`config.mk`:
```
export PLATFORM = asap7
export DESIGN_NAME = input_entry
export DESIGN_NICKNAME = d
export VERILOG_FILES = /design/src/rtl/input_entry.sv
export SDC_FILE = /design/constraint.sdc
export NUM_CORES = 1
export LEC_CHECK = 0
export BUFFER_PORTS_ARGS = -buffer_cell BUFx2_ASAP7_75t_R
export CAP_MARGIN = 10
export CORE_MARGIN = 2
export CORE_UTILIZATION = 52
export CORNER = BC
export CTS_CLUSTER_DIAMETER = 15
export DETAILED_ROUTE_END_ITERATION = 12
export GPL_TIMING_DRIVEN = 0
export MAX_ROUTING_LAYER = M5
export PLACE_DENSITY = 0.72
export SYNTH_ARGS = -nofsm -noshare
export SYNTH_HDL_FRONTEND = slang
export SYNTH_HIERARCHICAL = 1
export SYNTH_MINIMUM_KEEP_SIZE = 0
export SYNTH_SLANG_ARGS = --single-unit
```
`constraint.sdc`:
```
# times in ps, capacitances in fF
create_clock -name clock -period 550 [get_ports clock]
set_input_delay 110 -clock clock [delete_from_list [all_inputs] [get_ports clock]]
set_output_delay 110 -clock clock [all_outputs]
set_load 1 [all_outputs]
```
`src/rtl/input_entry.sv`:
```
// Decimal keypad entry for the processor's input instruction: debounced digit/enter keys
// accumulate a BCD-typed value into a 32-bit binary word handed over with a valid flag.

module input_entry_key #(
    parameter int DEBOUNCE_CYCLES = 250000
) (
    input  logic clock_i,
    input  logic rst_ni,
    input  logic key_ni,
    output logic press_o
);
    localparam int CNT_W = $clog2(DEBOUNCE_CYCLES);
    localparam logic [CNT_W-1:0] CNT_LAST = CNT_W'(DEBOUNCE_CYCLES - 1);

    logic [1:0]       sync_q, sync_d;
    logic [1:0]       settle_q, settle_d;
    logic [CNT_W-1:0] cnt_q, cnt_d;
    logic             acc_q, acc_d;
    logic             armed_q, armed_d;
    logic             press_q, press_d;

    always_comb begin
        sync_d   = {sync_q[0], key_ni};
        settle_d = {settle_q[0], 1'b1};
        acc_d    = acc_q;
        cnt_d    = '0;
        press_d  = 1'b0;
        if (sync_q[1] != acc_q) begin
            if (cnt_q == CNT_LAST) begin
                acc_d   = sync_q[1];
                press_d = armed_q & acc_q;
            end else begin
                cnt_d = cnt_q + CNT_W'(1);
            end
        end
        // A key held through reset must be seen released before it can press.
        armed_d = armed_q | (settle_q[1] & acc_q & sync_q[1]);
    end

    always_ff @(posedge clock_i or negedge rst_ni) begin
        if (!rst_ni) begin
            sync_q   <= 2'b11;
            settle_q <= 2'b00;
            cnt_q    <= '0;
            acc_q    <= 1'b1;
            armed_q  <= 1'b0;
            press_q  <= 1'b0;
        end else begin
            sync_q   <= sync_d;
            settle_q <= settle_d;
            cnt_q    <= cnt_d;
            acc_q    <= acc_d;
            armed_q  <= armed_d;
            press_q  <= press_d;
        end
    end

    assign press_o = press_q;
endmodule

module input_entry #(
    parameter int DEBOUNCE_CYCLES = 250000,
    parameter int MAX_DIGITS      = 2
) (
    input  logic        clock,
    input  logic        reset,
    input  logic [3:0]  SW,
    input  logic        KEY_digit,
    input  logic        KEY_enter,
    input  logic        input_flag,
    output logic [31:0] valor,
    output logic        valid,
    output logic        waiting
);
    typedef enum logic [1:0] {IDLE, COLLECT, DONE} state_t;

    localparam logic [3:0] MAX_CNT = 4'(MAX_DIGITS);

    state_t      state_q;
    logic [31:0] valor_q;
    logic [3:0]  count_q;
    logic        valid_q, waiting_q;
    logic        digit_press, enter_press;
    logic        digit_ok;
    logic [31:0] valor_d;

    input_entry_key #(.DEBOUNCE_CYCLES(DEBOUNCE_CYCLES)) u_key_digit (
        .clock_i (clock),
        .rst_ni  (reset),
        .key_ni  (KEY_digit),
        .press_o (digit_press)
    );

    input_entry_key #(.DEBOUNCE_CYCLES(DEBOUNCE_CYCLES)) u_key_enter (
        .clock_i (clock),
        .rst_ni  (reset),
        .key_ni  (KEY_enter),
        .press_o (enter_press)
    );

    assign digit_ok = digit_press && (SW <= 4'd9) && (count_q < MAX_CNT);
    assign valor_d  = (valor_q << 3) + (valor_q << 1) + {28'd0, SW};

    always_ff @(posedge clock or negedge reset) begin
        if (!reset) begin
            state_q   <= IDLE;
            valor_q   <= '0;
            count_q   <= '0;
            valid_q   <= 1'b0;
            waiting_q <= 1'b0;
        end else begin
            case (state_q)
                IDLE: begin
                    valor_q <= '0;
                    count_q <= '0;
                    valid_q <= 1'b0;
                    if (input_flag) begin
                        state_q   <= COLLECT;
                        waiting_q <= 1'b1;
                    end else begin
                        waiting_q <= 1'b0;
                    end
                end
                COLLECT: begin
                    if (!input_flag) begin
                        state_q   <= IDLE;
                        valor_q   <= '0;
                        count_q   <= '0;
                        waiting_q <= 1'b0;
                    end else begin
                        // A digit landing with enter is folded in before completing.
                        if (digit_ok) begin
                            valor_q <= valor_d;
                            count_q <= count_q + 4'd1;
                        end
                        if (enter_press) begin
                            state_q   <= DONE;
                            waiting_q <= 1'b0;
                            valid_q   <= 1'b1;
                        end
                    end
                end
                DONE: begin
                    if (!input_flag) begin
                        state_q <= IDLE;
                        valor_q <= '0;
                        count_q <= '0;
                        valid_q <= 1'b0;
                    end
                end
                default: begin
                    state_q   <= IDLE;
                    valor_q   <= '0;
                    count_q   <= '0;
                    valid_q   <= 1'b0;
                    waiting_q <= 1'b0;
                end
            endcase
        end
    end

    assign valor   = valor_q;
    assign valid   = valid_q;
    assign waiting = waiting_q;
endmodule

```
==> results of run 1 <==
==> per-stage QoR <==
step           total power [mW]  instances  hold WS, ps  setup WS (ps)
3_5_place_dp              0.185       1020         31.2            139
4_1_cts                   0.324       1036         31.2            192
2_1_floorplan             0.173        872         30.8            175
6_report                  0.322       1036         31.1            191
5_1_grt                   0.334       1036         32.3            184
3_3_place_gp              0.182       1018         31.0            139
==> worst reg2reg max path, stage delays in order, from the launching register on <==
cell and delay, ps:
DFFASRHQNx1 61, INVx1 27, FAx1 54, OR5x1 35, OA211x2 33, NAND2x1 14, AND5x1 30, OR4x2 18
AOI21x1 14, OR4x1 31, NAND3x1 14
==> kinds of logic after synthesis <==
family	after synthesis	synth area share, %
other	3	0.123
adders and majority gates	22	2.85
buffers and inverters	127	7.63
and+or+nand+nor	293	25.7
DFF	90	32.0
xor gates and xnor gates	92	14.1
AOI/OAI and AO/OA	156	17.6
==> metal layers <==
layer  part of all wire [%]  wire [um]
M4                      7.4        146
M2                       40        788
M3                       51       1010
M7                        0          0
M5                      2.0         39
M6                        0          0
==> sequential cells by signal (all words and copies together) (netlist names) <==
signal                cells
count_q                   4
state_q                   2
u_key_digit/acc_q         1
u_key_digit/armed_q       1
u_key_digit/cnt_q        18
u_key_digit/press_o       1
u_key_digit/settle_q      2
u_key_digit/sync_q        2
u_key_enter/acc_q         1
u_key_enter/armed_q       1
u_key_enter/cnt_q        18
u_key_enter/press_o       1
u_key_enter/settle_q      2
u_key_enter/sync_q        2
valid                     1
valor                    32
waiting                   1
==> cells in the final DEF, fill, tap and decap left out, drive strengths merged, types with 3 or more instances in the layout <==
| master | count |
|---|---|
| AO31 | 3 |
| OA22 | 3 |
| AND5 | 5 |
| OA31 | 12 |
| NAND2 | 38 |
| OA211 | 9 |
| OA21 | 24 |
| NOR3 | 4 |
| XOR2 | 18 |
| INV | 86 |
| AND2 | 47 |
| TIEHI | 92 |
| OR5 | 8 |
| OR4 | 14 |
| NOR2 | 40 |
| AO22 | 6 |
| DFFASRHQN | 90 |
| XNOR2 | 74 |
| AND3 | 41 |
| AND4 | 16 |
| OAI21 | 16 |
| MAJ | 20 |
| AOI21 | 10 |
| AO32 | 29 |
| OR2 | 23 |
| OR3 | 55 |
| AO21 | 38 |
| BUF | 100 |
==> final cells by class <==
type                    instances  area, um^2
plain buffers                  47        4.37
clock buffers                   9       0.919
clock inverters                 7       0.831
fillers                      1107        81.2
inverters                      80        3.76
multi-input cells             563        64.2
flip-flops and latches         90        34.1
well taps                     104        3.03
tie cells                      92        4.02
repair buffers                 44        3.70
==> power breakdown <==
part	switching, mW	internal, mW
Combinational	0.0214	0.0109
Sequential	0.00346	0.144
Clock	0.0936	0.0480
==> worst max-delay path by stage <==
stage	cells past startpoint	endpoint	startpoint	slack, ps
final	13	valor[25]$_DFFE_PN0P_	SW[3]	191
after global routing	13	valor[25]$_DFFE_PN0P_	SW[3]	184
after CTS	13	valor[25]$_DFFE_PN0P_	SW[3]	192
after detailed placement	13	valor[25]$_DFFE_PN0P_	SW[3]	139
after global placement	13	valor[25]$_DFFE_PN0P_	SW[3]	139
after floorplan	12	valor[25]$_DFFE_PN0P_	SW[3]	175
==> flow_summary.ini, run 1 <==
[placed_design]
placed_cell_area_um2 = 117
place_congestion = 0.603
numPortBuffers = 42
dp_hpwl_um = 1520

[clock_network]
htree_levels = 3
ctsHoldBuffers = 0
cts_root_buffer = BUFx4
cts_inserted_buffers = 9
clkLatencyLatePin_ps = 50
cts_num_sinks = 90
cts_tree = done
cts_buffer_depth = 2
clk_pin_slew_ps = 22
postCtsSetupBuffers = 0
cts_resized = 0

[critical_path]
r2r_slack_ps = 206
crit_buf_inv = 3
cp_cell_sequence = BUFx2, INVx1, FAx1, INVx1, AO21x1, OA31x2, OA31x2, OA211x2, OA31x2, OA211x2, OA21x2, XNOR2x1, AO22x2
worst_setup_path_start_kind = input pin
end_kind = register
crit_slowest_cell = FAx1
r2r-end = valor[28]$_DFFE_PN0P_
max_stage_delay_ps = 46
cp_data_arrival_time_ps = 395
r2r_cells = 10
rr_startpoint = valor[2]$_DFFE_PN0P_
worstSetupPathType = input pin to register
path_common_cell = OA31x2
path_max_fanout = 4
path_delay_family = compound AO/OA/AOI/OAI gates
critical_path_required_ps = 586

[finish]
area_growth_syn_to_layout_pct = 11.6
layout.nets = 938
postLayoutCoreUtil_pct = 59.4
n_antenna_cell = 0
design_area_um2 = 119
drive_above_1_share_pct = 37.9

[route]
detailedRoute.firstPassIterationCount = 4
remaining_drc_errors = 0
drtIter0Drc = 178
num_vias = 7322
drtAntennaViolNets = 0
wl_um = 1980
wl_per_cell_um = 1.91
vias_per_cell = 7.07

[worst_hold_path]
hold-path-endpoint = u_key_digit/settle_q[1]$_DFF_PN0_
min_path_type = register to register
min_from = u_key_digit/settle_q[0]$_DFF_PN0_
hold_depth = 1

[global_route]
grt_max_degree = 42
overflow = 0
track_usage_pct = 9.19
grt_use_m3_pct = 14.2
grt_pass1_wl_um = 3210
m2_usage_pct = 16.9
grt_pass1_vias = 6592
busiest_layer = M2
m4_usage_pct = 1.43

[sta]
slew_headroom_pct = 78.6
max_freq_mhz = 2790
fin_crit_ps = 359
setup_violations = 0
rsz0062_at_grt = false
setup_tns_ps = 0
hold_violations = 0
finClkSkew_ps = 3.79
finalMaxSlewViolations = 0
finalCritPeriodShare_pct = 65.2
tightest_slew_ps = 68.5

[synthesis]
synth_ff_type = DFFASRHQNx1
syn_avg_cell_area_um2 = 0.136
synthTopCellsByCount = DFFASRHQNx1 (90), INVx1 (70), XNOR2x2 (60)
synth_top_area_share_pct = 32.0
synthCells = 783
synth_largest_area_cell = DFFASRHQNx1
synthDistinctLibCells = 49
synth-seq-area-share_pct = 32.0
syn_area_um2 = 107
synth_area_leaders = DFFASRHQNx1 (32%), XNOR2x2 (9.0%), OR3x1 (4.1%)
yosys_warnings = 34
yosysMostFrequentCell = DFFASRHQNx1
synthArstFlopShare_pct = 100
ys_seq_elements = 90

[floorplan]
ios = 43
coreArea_um2 = 200
die_w_um = 18.3
die_h_um = 18.3
start_util_pct = 53.2
die-area_um2 = 335
row_count = 52

[status]
outcome = finished, final reports clean

[pwr]
p_per_area_nw_per_um2 = 2700
leakage_nw = 72.1
irDropWorstVdd_v = 0.00117

[run]
drv_cap = 0
No activity file was read; power rests on OpenSTA's default activity.
==> run 2, diff against run 1 <==
Settings changed: PLACE_DENSITY 0.72 to 0.74.
Clock period 550 ps to 320 ps, I/O delays scaled along.
==> flow_summary.ini, run 2 (synthesis gave the netlist of run 1 again) <==
[critical_path]
worstSetupPathType = register to register
cp_cell_sequence = FAx1, INVx1, AO21x1, OA31x2, OA31x2, OA31x2, OA21x2, OA31x2, OA21x2, XNOR2x2, AO22x2
crit_slowest_cell = DFFASRHQNx1
crit_path_start = valor[2]$_DFFE_PN0P_
path_common_cell = OA31x2
end_kind = register
cp_data_arrival_time_ps = 359
rr_startpoint = valor[2]$_DFFE_PN0P_
worst_setup_path_start_kind = register
critical_path_required_ps = 356
path_max_fanout = 4
max_stage_delay_ps = 56

[route]
vias_per_cell = 7.19
drtAntennaViolNets = 0
num_vias = 7614
wl_per_cell_um = 1.93
detailedRoute.firstPassIterationCount = 4
wl_m3_um = 1030
highest_layer = M5
remaining_drc_errors = 0
wl_um = 2040
drtIter0Drc = 226
m2_length_um = 812
route.m4.wl_um = 149

[sta]
rsz0062_at_grt = true
finClkSkew_ps = 3.30
slew_headroom_pct = 81.7
setup_tns_ps = -6.27
whs_ps = 11.7
fin_crit_ps = 322
setup_ws_ps = -2.42
finalCritPeriodShare_pct = 101
tightest_slew_ps = 58.4
max_freq_mhz = 3100
finalMaxSlewViolations = 0
hold_violations = 0
setup_violations = 4

[finish]
drive_above_1_share_pct = 39.8
area_growth_syn_to_layout_pct = 13.5
largest_reg_flops = 32
fillers = 1079
layout_commonest_cell = TIEHIx1
n_antenna_cell = 0
final_cell_mix = TIEHIx1 (92), DFFASRHQNx1 (90), BUFx2 (68)
layout.nets = 961

[clock_network]
clkLatencyLatePin_ps = 49
cts_num_sinks = 90
clk_pin_slew_ps = 21
cts_buffer_depth = 2
cts_inserted_buffers = 9
cts_tree = done
cts_root_buffer = BUFx4
htree_levels = 3

[pwr]
power.internal_mw = 0.366
p_sw_share_pct = 34.7
power_mw = 0.560
power_switching_mw = 0.194
clkPwrFrac_pct = 44.2
p_per_area_nw_per_um2 = 4630
pwr-share-seq_pct = 45.2
leakage_nw = 75.4
power_frac_comb_pct = 10.6
irDropWorstVdd_v = 0.00279

[floorplan]
die-area_um2 = 335
start_util_pct = 53.2
ios = 43
row_count = 52
die_h_um = 18.3
coreArea_um2 = 200
die_w_um = 18.3

[worst_hold_path]
min_from = KEY_digit
min_path_type = input pin to register

[placed_design]
numPortBuffers = 42
pre_cts_ws_ps = -35.2
place_congestion = 0.602
dp_hpwl_um = 1530

[global_route]
grt_max_degree = 42
grt_pass1_wl_um = 3260
overflow = 0
grt_pass1_vias = 6661
track_usage_pct = 9.37

[status]
violations = negative setup slack
outcome = complete, but fails checks

[run]
drv_cap = 0
==> run 2: cell types whose count changed in the layout (fill, tap and decap cells not counted), sizes merged <==
cell / delta
BUF: +26
INV: -2
CKINVDC: -1
==> run 2: worst paths after layout <==
path,endpoint,slack (ps),depth (start not counted)
max,valor[29]$_DFFE_PN0P_,-2,11
min,u_key_digit/sync_q[0]$_DFF_PN1_,12,1
max reg2reg,valor[29]$_DFFE_PN0P_,-2,11
min reg2reg,u_key_digit/sync_q[1]$_DFF_PN1_,31,1
max in group asynchronous,u_key_digit/acc_q$_DFFE_PN1P_,236,2
min in group asynchronous,u_key_enter/cnt_q[1]$_DFF_PN0_,18,1
==> run 2: worst max-delay path, delay by kind of cell (launching register included) <==
kind | cells | cell delay, ps
AO/OA/AOI/OAI | 8 | 159
XOR/XNOR | 1 | 20
adder cells (fa/ha/maj) | 1 | 48
buffers and inverters | 1 | 22
flip-flops | 1 | 56
==> run 2: timing repair <==
| action | 4_1_cts | 5_1_grt |
|---|---|---|
| setup buffers | 10 | 13 |
| hold buffers | 0 | 0 |
| gates resized for setup | 4 | 0 |
| endpoints found under the setup margin | 11 | 8 |
| pin swaps | 6 | 11 |
==> run 2: through the flow <==
stage	std cells	instance area, um^2	utilization (%)
floorplan	872	110	-
global placement	1018	117	58.2
detailed placement	1020	117	58.6
CTS	1046	120	59.8
global route	1059	121	60.4
finish	1059	121	60.4
==> run 2: per-layer routing <==
layer | GRT usage (%) | up-vias
M2 | 17.4 | 4272
M4 | 1.32 | 40
M5 | 1.91 | 0
M7 | - | -
M1 | - | 2912
M6 | - | 0
M3 | 14.4 | 390
==> run 2: layout make-up <==
cell class	count	area, um^2	share of cell area (%)
multi-input cells	563	64.2	53.1
flip-flops and latches	90	34.1	28.2
repair buffers	67	5.72	4.73
plain buffers	47	4.43	3.67
tie cells	92	4.02	3.33
inverters	80	3.81	3.15
well taps	104	3.03	2.51
clock buffers	12	1.24	1.02
clock inverters	4	0.321	0.265
==> run 2: power by group through the flow <==
stage	logic, mW	registers [mW]	clock network, mW
floorplan	0.0362	0.261	0
global placement	0.0518	0.262	0
detailed placement	0.0553	0.262	0
CTS	0.0578	0.254	0.249
global route	0.0628	0.254	0.264
finish	0.0592	0.254	0.248
==> run 3, diff against run 2 <==
--- a/constraint.sdc
+++ b/constraint.sdc
@@ -4,2 +4,2 @@
 set_output_delay 64 -clock clock [all_outputs]
-set_load 1 [all_outputs]
+set_load 10 [all_outputs]
==> flow_summary.ini, run 3 (synthesis gave the netlist of run 1 again) <==
[route]
highest_layer = M5
wl_m3_um = 1020
num_vias = 7576
wl_per_cell_um = 1.91
remaining_drc_errors = 0
vias_per_cell = 7.15
drtAntennaViolNets = 0
detailedRoute.firstPassIterationCount = 4
wl_um = 2020
route.m4.wl_um = 182
drtIter0Drc = 215
m2_length_um = 789

[pwr]
p_per_area_nw_per_um2 = 5120
irDropWorstVdd_v = 0.00284
leakage_nw = 75.8

[global_route]
grt_pass1_vias = 6788
track_usage_pct = 9.37
grt_max_degree = 42
grt_pass1_wl_um = 3280
overflow = 0

[clock_network]
clkLatencyLatePin_ps = 50
ctsHoldBuffers = 0
cts_buffer_depth = 2
clk_pin_slew_ps = 23
cts_inserted_buffers = 9
htree_levels = 3
cts_tree = done
cts_num_sinks = 90
cts_root_buffer = BUFx4

[finish]
finalNonFillerCells = 1060
layout.nets = 962
layout_commonest_cell = TIEHIx1
drive_above_1_share_pct = 40.0
final_cell_mix = TIEHIx1 (92), DFFASRHQNx1 (90), INVx1 (67)
n_antenna_cell = 0
design_area_um2 = 122
area_growth_syn_to_layout_pct = 14.1
largest_reg_flops = 32

[critical_path]
max_stage_delay_ps = 58
rr_startpoint = valor[2]$_DFFE_PN0P_
crit_slowest_cell = DFFASRHQNx1
path_delay_family = compound AO/OA/AOI/OAI gates
r2r-end = valor[25]$_DFFE_PN0P_
r2r_slack_ps = 0.007
critical_path_required_ps = 356
r2r_cells = 11
cp-endpoint = valor[25]$_DFFE_PN0P_
cp_cell_sequence = FAx1, INVx1, AO21x1, OA31x2, OA31x2, OA211x2, OA31x2, OA211x2, OA21x2, XNOR2x1, AO22x2
path_max_fanout = 3
crit_buf_inv = 1
crit_path_start = valor[2]$_DFFE_PN0P_
path_common_cell = OA31x2
worstSetupPathDepth = 11
worst_setup_path_start_kind = register
cp_data_arrival_time_ps = 356
end_kind = register
worstSetupPathType = register to register

[placed_design]
place_congestion = 0.620
pre_cts_ws_ps = -39.8
placedCellCount = 1020
dp_hpwl_um = 1510
numPortBuffers = 42
placed_cell_area_um2 = 117

[floorplan]
ios = 43
coreArea_um2 = 200
start_util_pct = 53.2
die_w_um = 18.3
die-area_um2 = 335
row_count = 52
die_h_um = 18.3

[sta]
rsz0062_at_grt = true
finClkSkew_ps = 3.86
tightest_slew_ps = 56.5
fin_crit_ps = 320
setup_violations = 0
finalCritPeriodShare_pct = 100
finalMaxSlewViolations = 0
max_freq_mhz = 3130
setup_ws_ps = 0.00674
slew_headroom_pct = 82.3
hold_violations = 0

[status]
outcome = finished, final reports clean

[run]
drv_cap = 0

[worst_hold_path]
min_path_type = input pin to register
==> run 3: cell count changes in the layout (fill, tap and decap cells not counted), moves of 2 or more <==
cell,change
BUFx3,+2
INVx3,-2
BUFx2,-2
BUFx12,+3
==> run 3: worst min path at each step <==
stage / start / endpoint / cells past startpoint
2_1_floorplan: u_key_digit/settle_q[0]$_DFF_PN0_ / u_key_digit/settle_q[1]$_DFF_PN0_ / 1
3_3_place_gp: u_key_enter/settle_q[0]$_DFF_PN0_ / u_key_enter/settle_q[1]$_DFF_PN0_ / 1
3_5_place_dp: u_key_digit/sync_q[0]$_DFF_PN1_ / u_key_digit/sync_q[1]$_DFF_PN1_ / 1
4_1_cts: KEY_digit / u_key_digit/sync_q[0]$_DFF_PN1_ / 1
5_1_grt: KEY_digit / u_key_digit/sync_q[0]$_DFF_PN1_ / 1
6_report: KEY_digit / u_key_digit/sync_q[0]$_DFF_PN1_ / 1
==> run 3: area by class of cell <==
cell class	instances	area (um^2)
clock buffers	13	1.79
fillers	1103	78.6
plain buffers	46	4.29
tie cells	92	4.02
repair buffers	69	5.89
clock inverters	3	0.292
multi-input cells	563	64.3
flip-flops and latches	90	34.1
inverters	80	3.82
well taps	104	3.03
==> run 3: per-stage QoR <==
step           total power, mW  utilization, %  setup TNS [ps]  hold slack, ps
6_report                 0.622            60.7               0            9.84
5_1_grt                  0.643            60.7           -28.6            6.30
2_1_floorplan            0.300               -           -5.90            30.8
3_5_place_dp             0.320            58.6            -290            31.4
4_1_cts                  0.623            60.2               0            9.23
3_3_place_gp             0.316            58.3            -233            30.9
==> run 3: what timing repair did <==
item	CTS	global route
gates resized for setup	2	1
pin swaps	4	17
setup buffers	12	13
gates cloned	0	0
setup endpoints to repair	9	7
==> run 3: layer usage <==
layer | vias to the layer above | track usage (%)
M1 | 2912 | -
M2 | 4237 | 17.2
M3 | 389 | 14.6
M4 | 38 | 1.64
M5 | 0 | 1.51
M6 | 0 | -
M7 | - | -
==> run 3: power breakdown <==
part | switching, mW | internal (mW)
Clock | 0.155 | 0.151
Combinational | 0.0405 | 0.0222
Sequential | 0.00574 | 0.248
==> run 3: worst register-to-register path: stages, from the launching register on <==
cell         delay (ps)
DFFASRHQNx1          58
FAx1                 48
INVx1                18
AO21x1               17
OA31x2               24
OA31x2               24
OA211x2              23
OA31x2               23
OA211x2              22
OA21x2               19
XNOR2x1              16
AO22x2               16
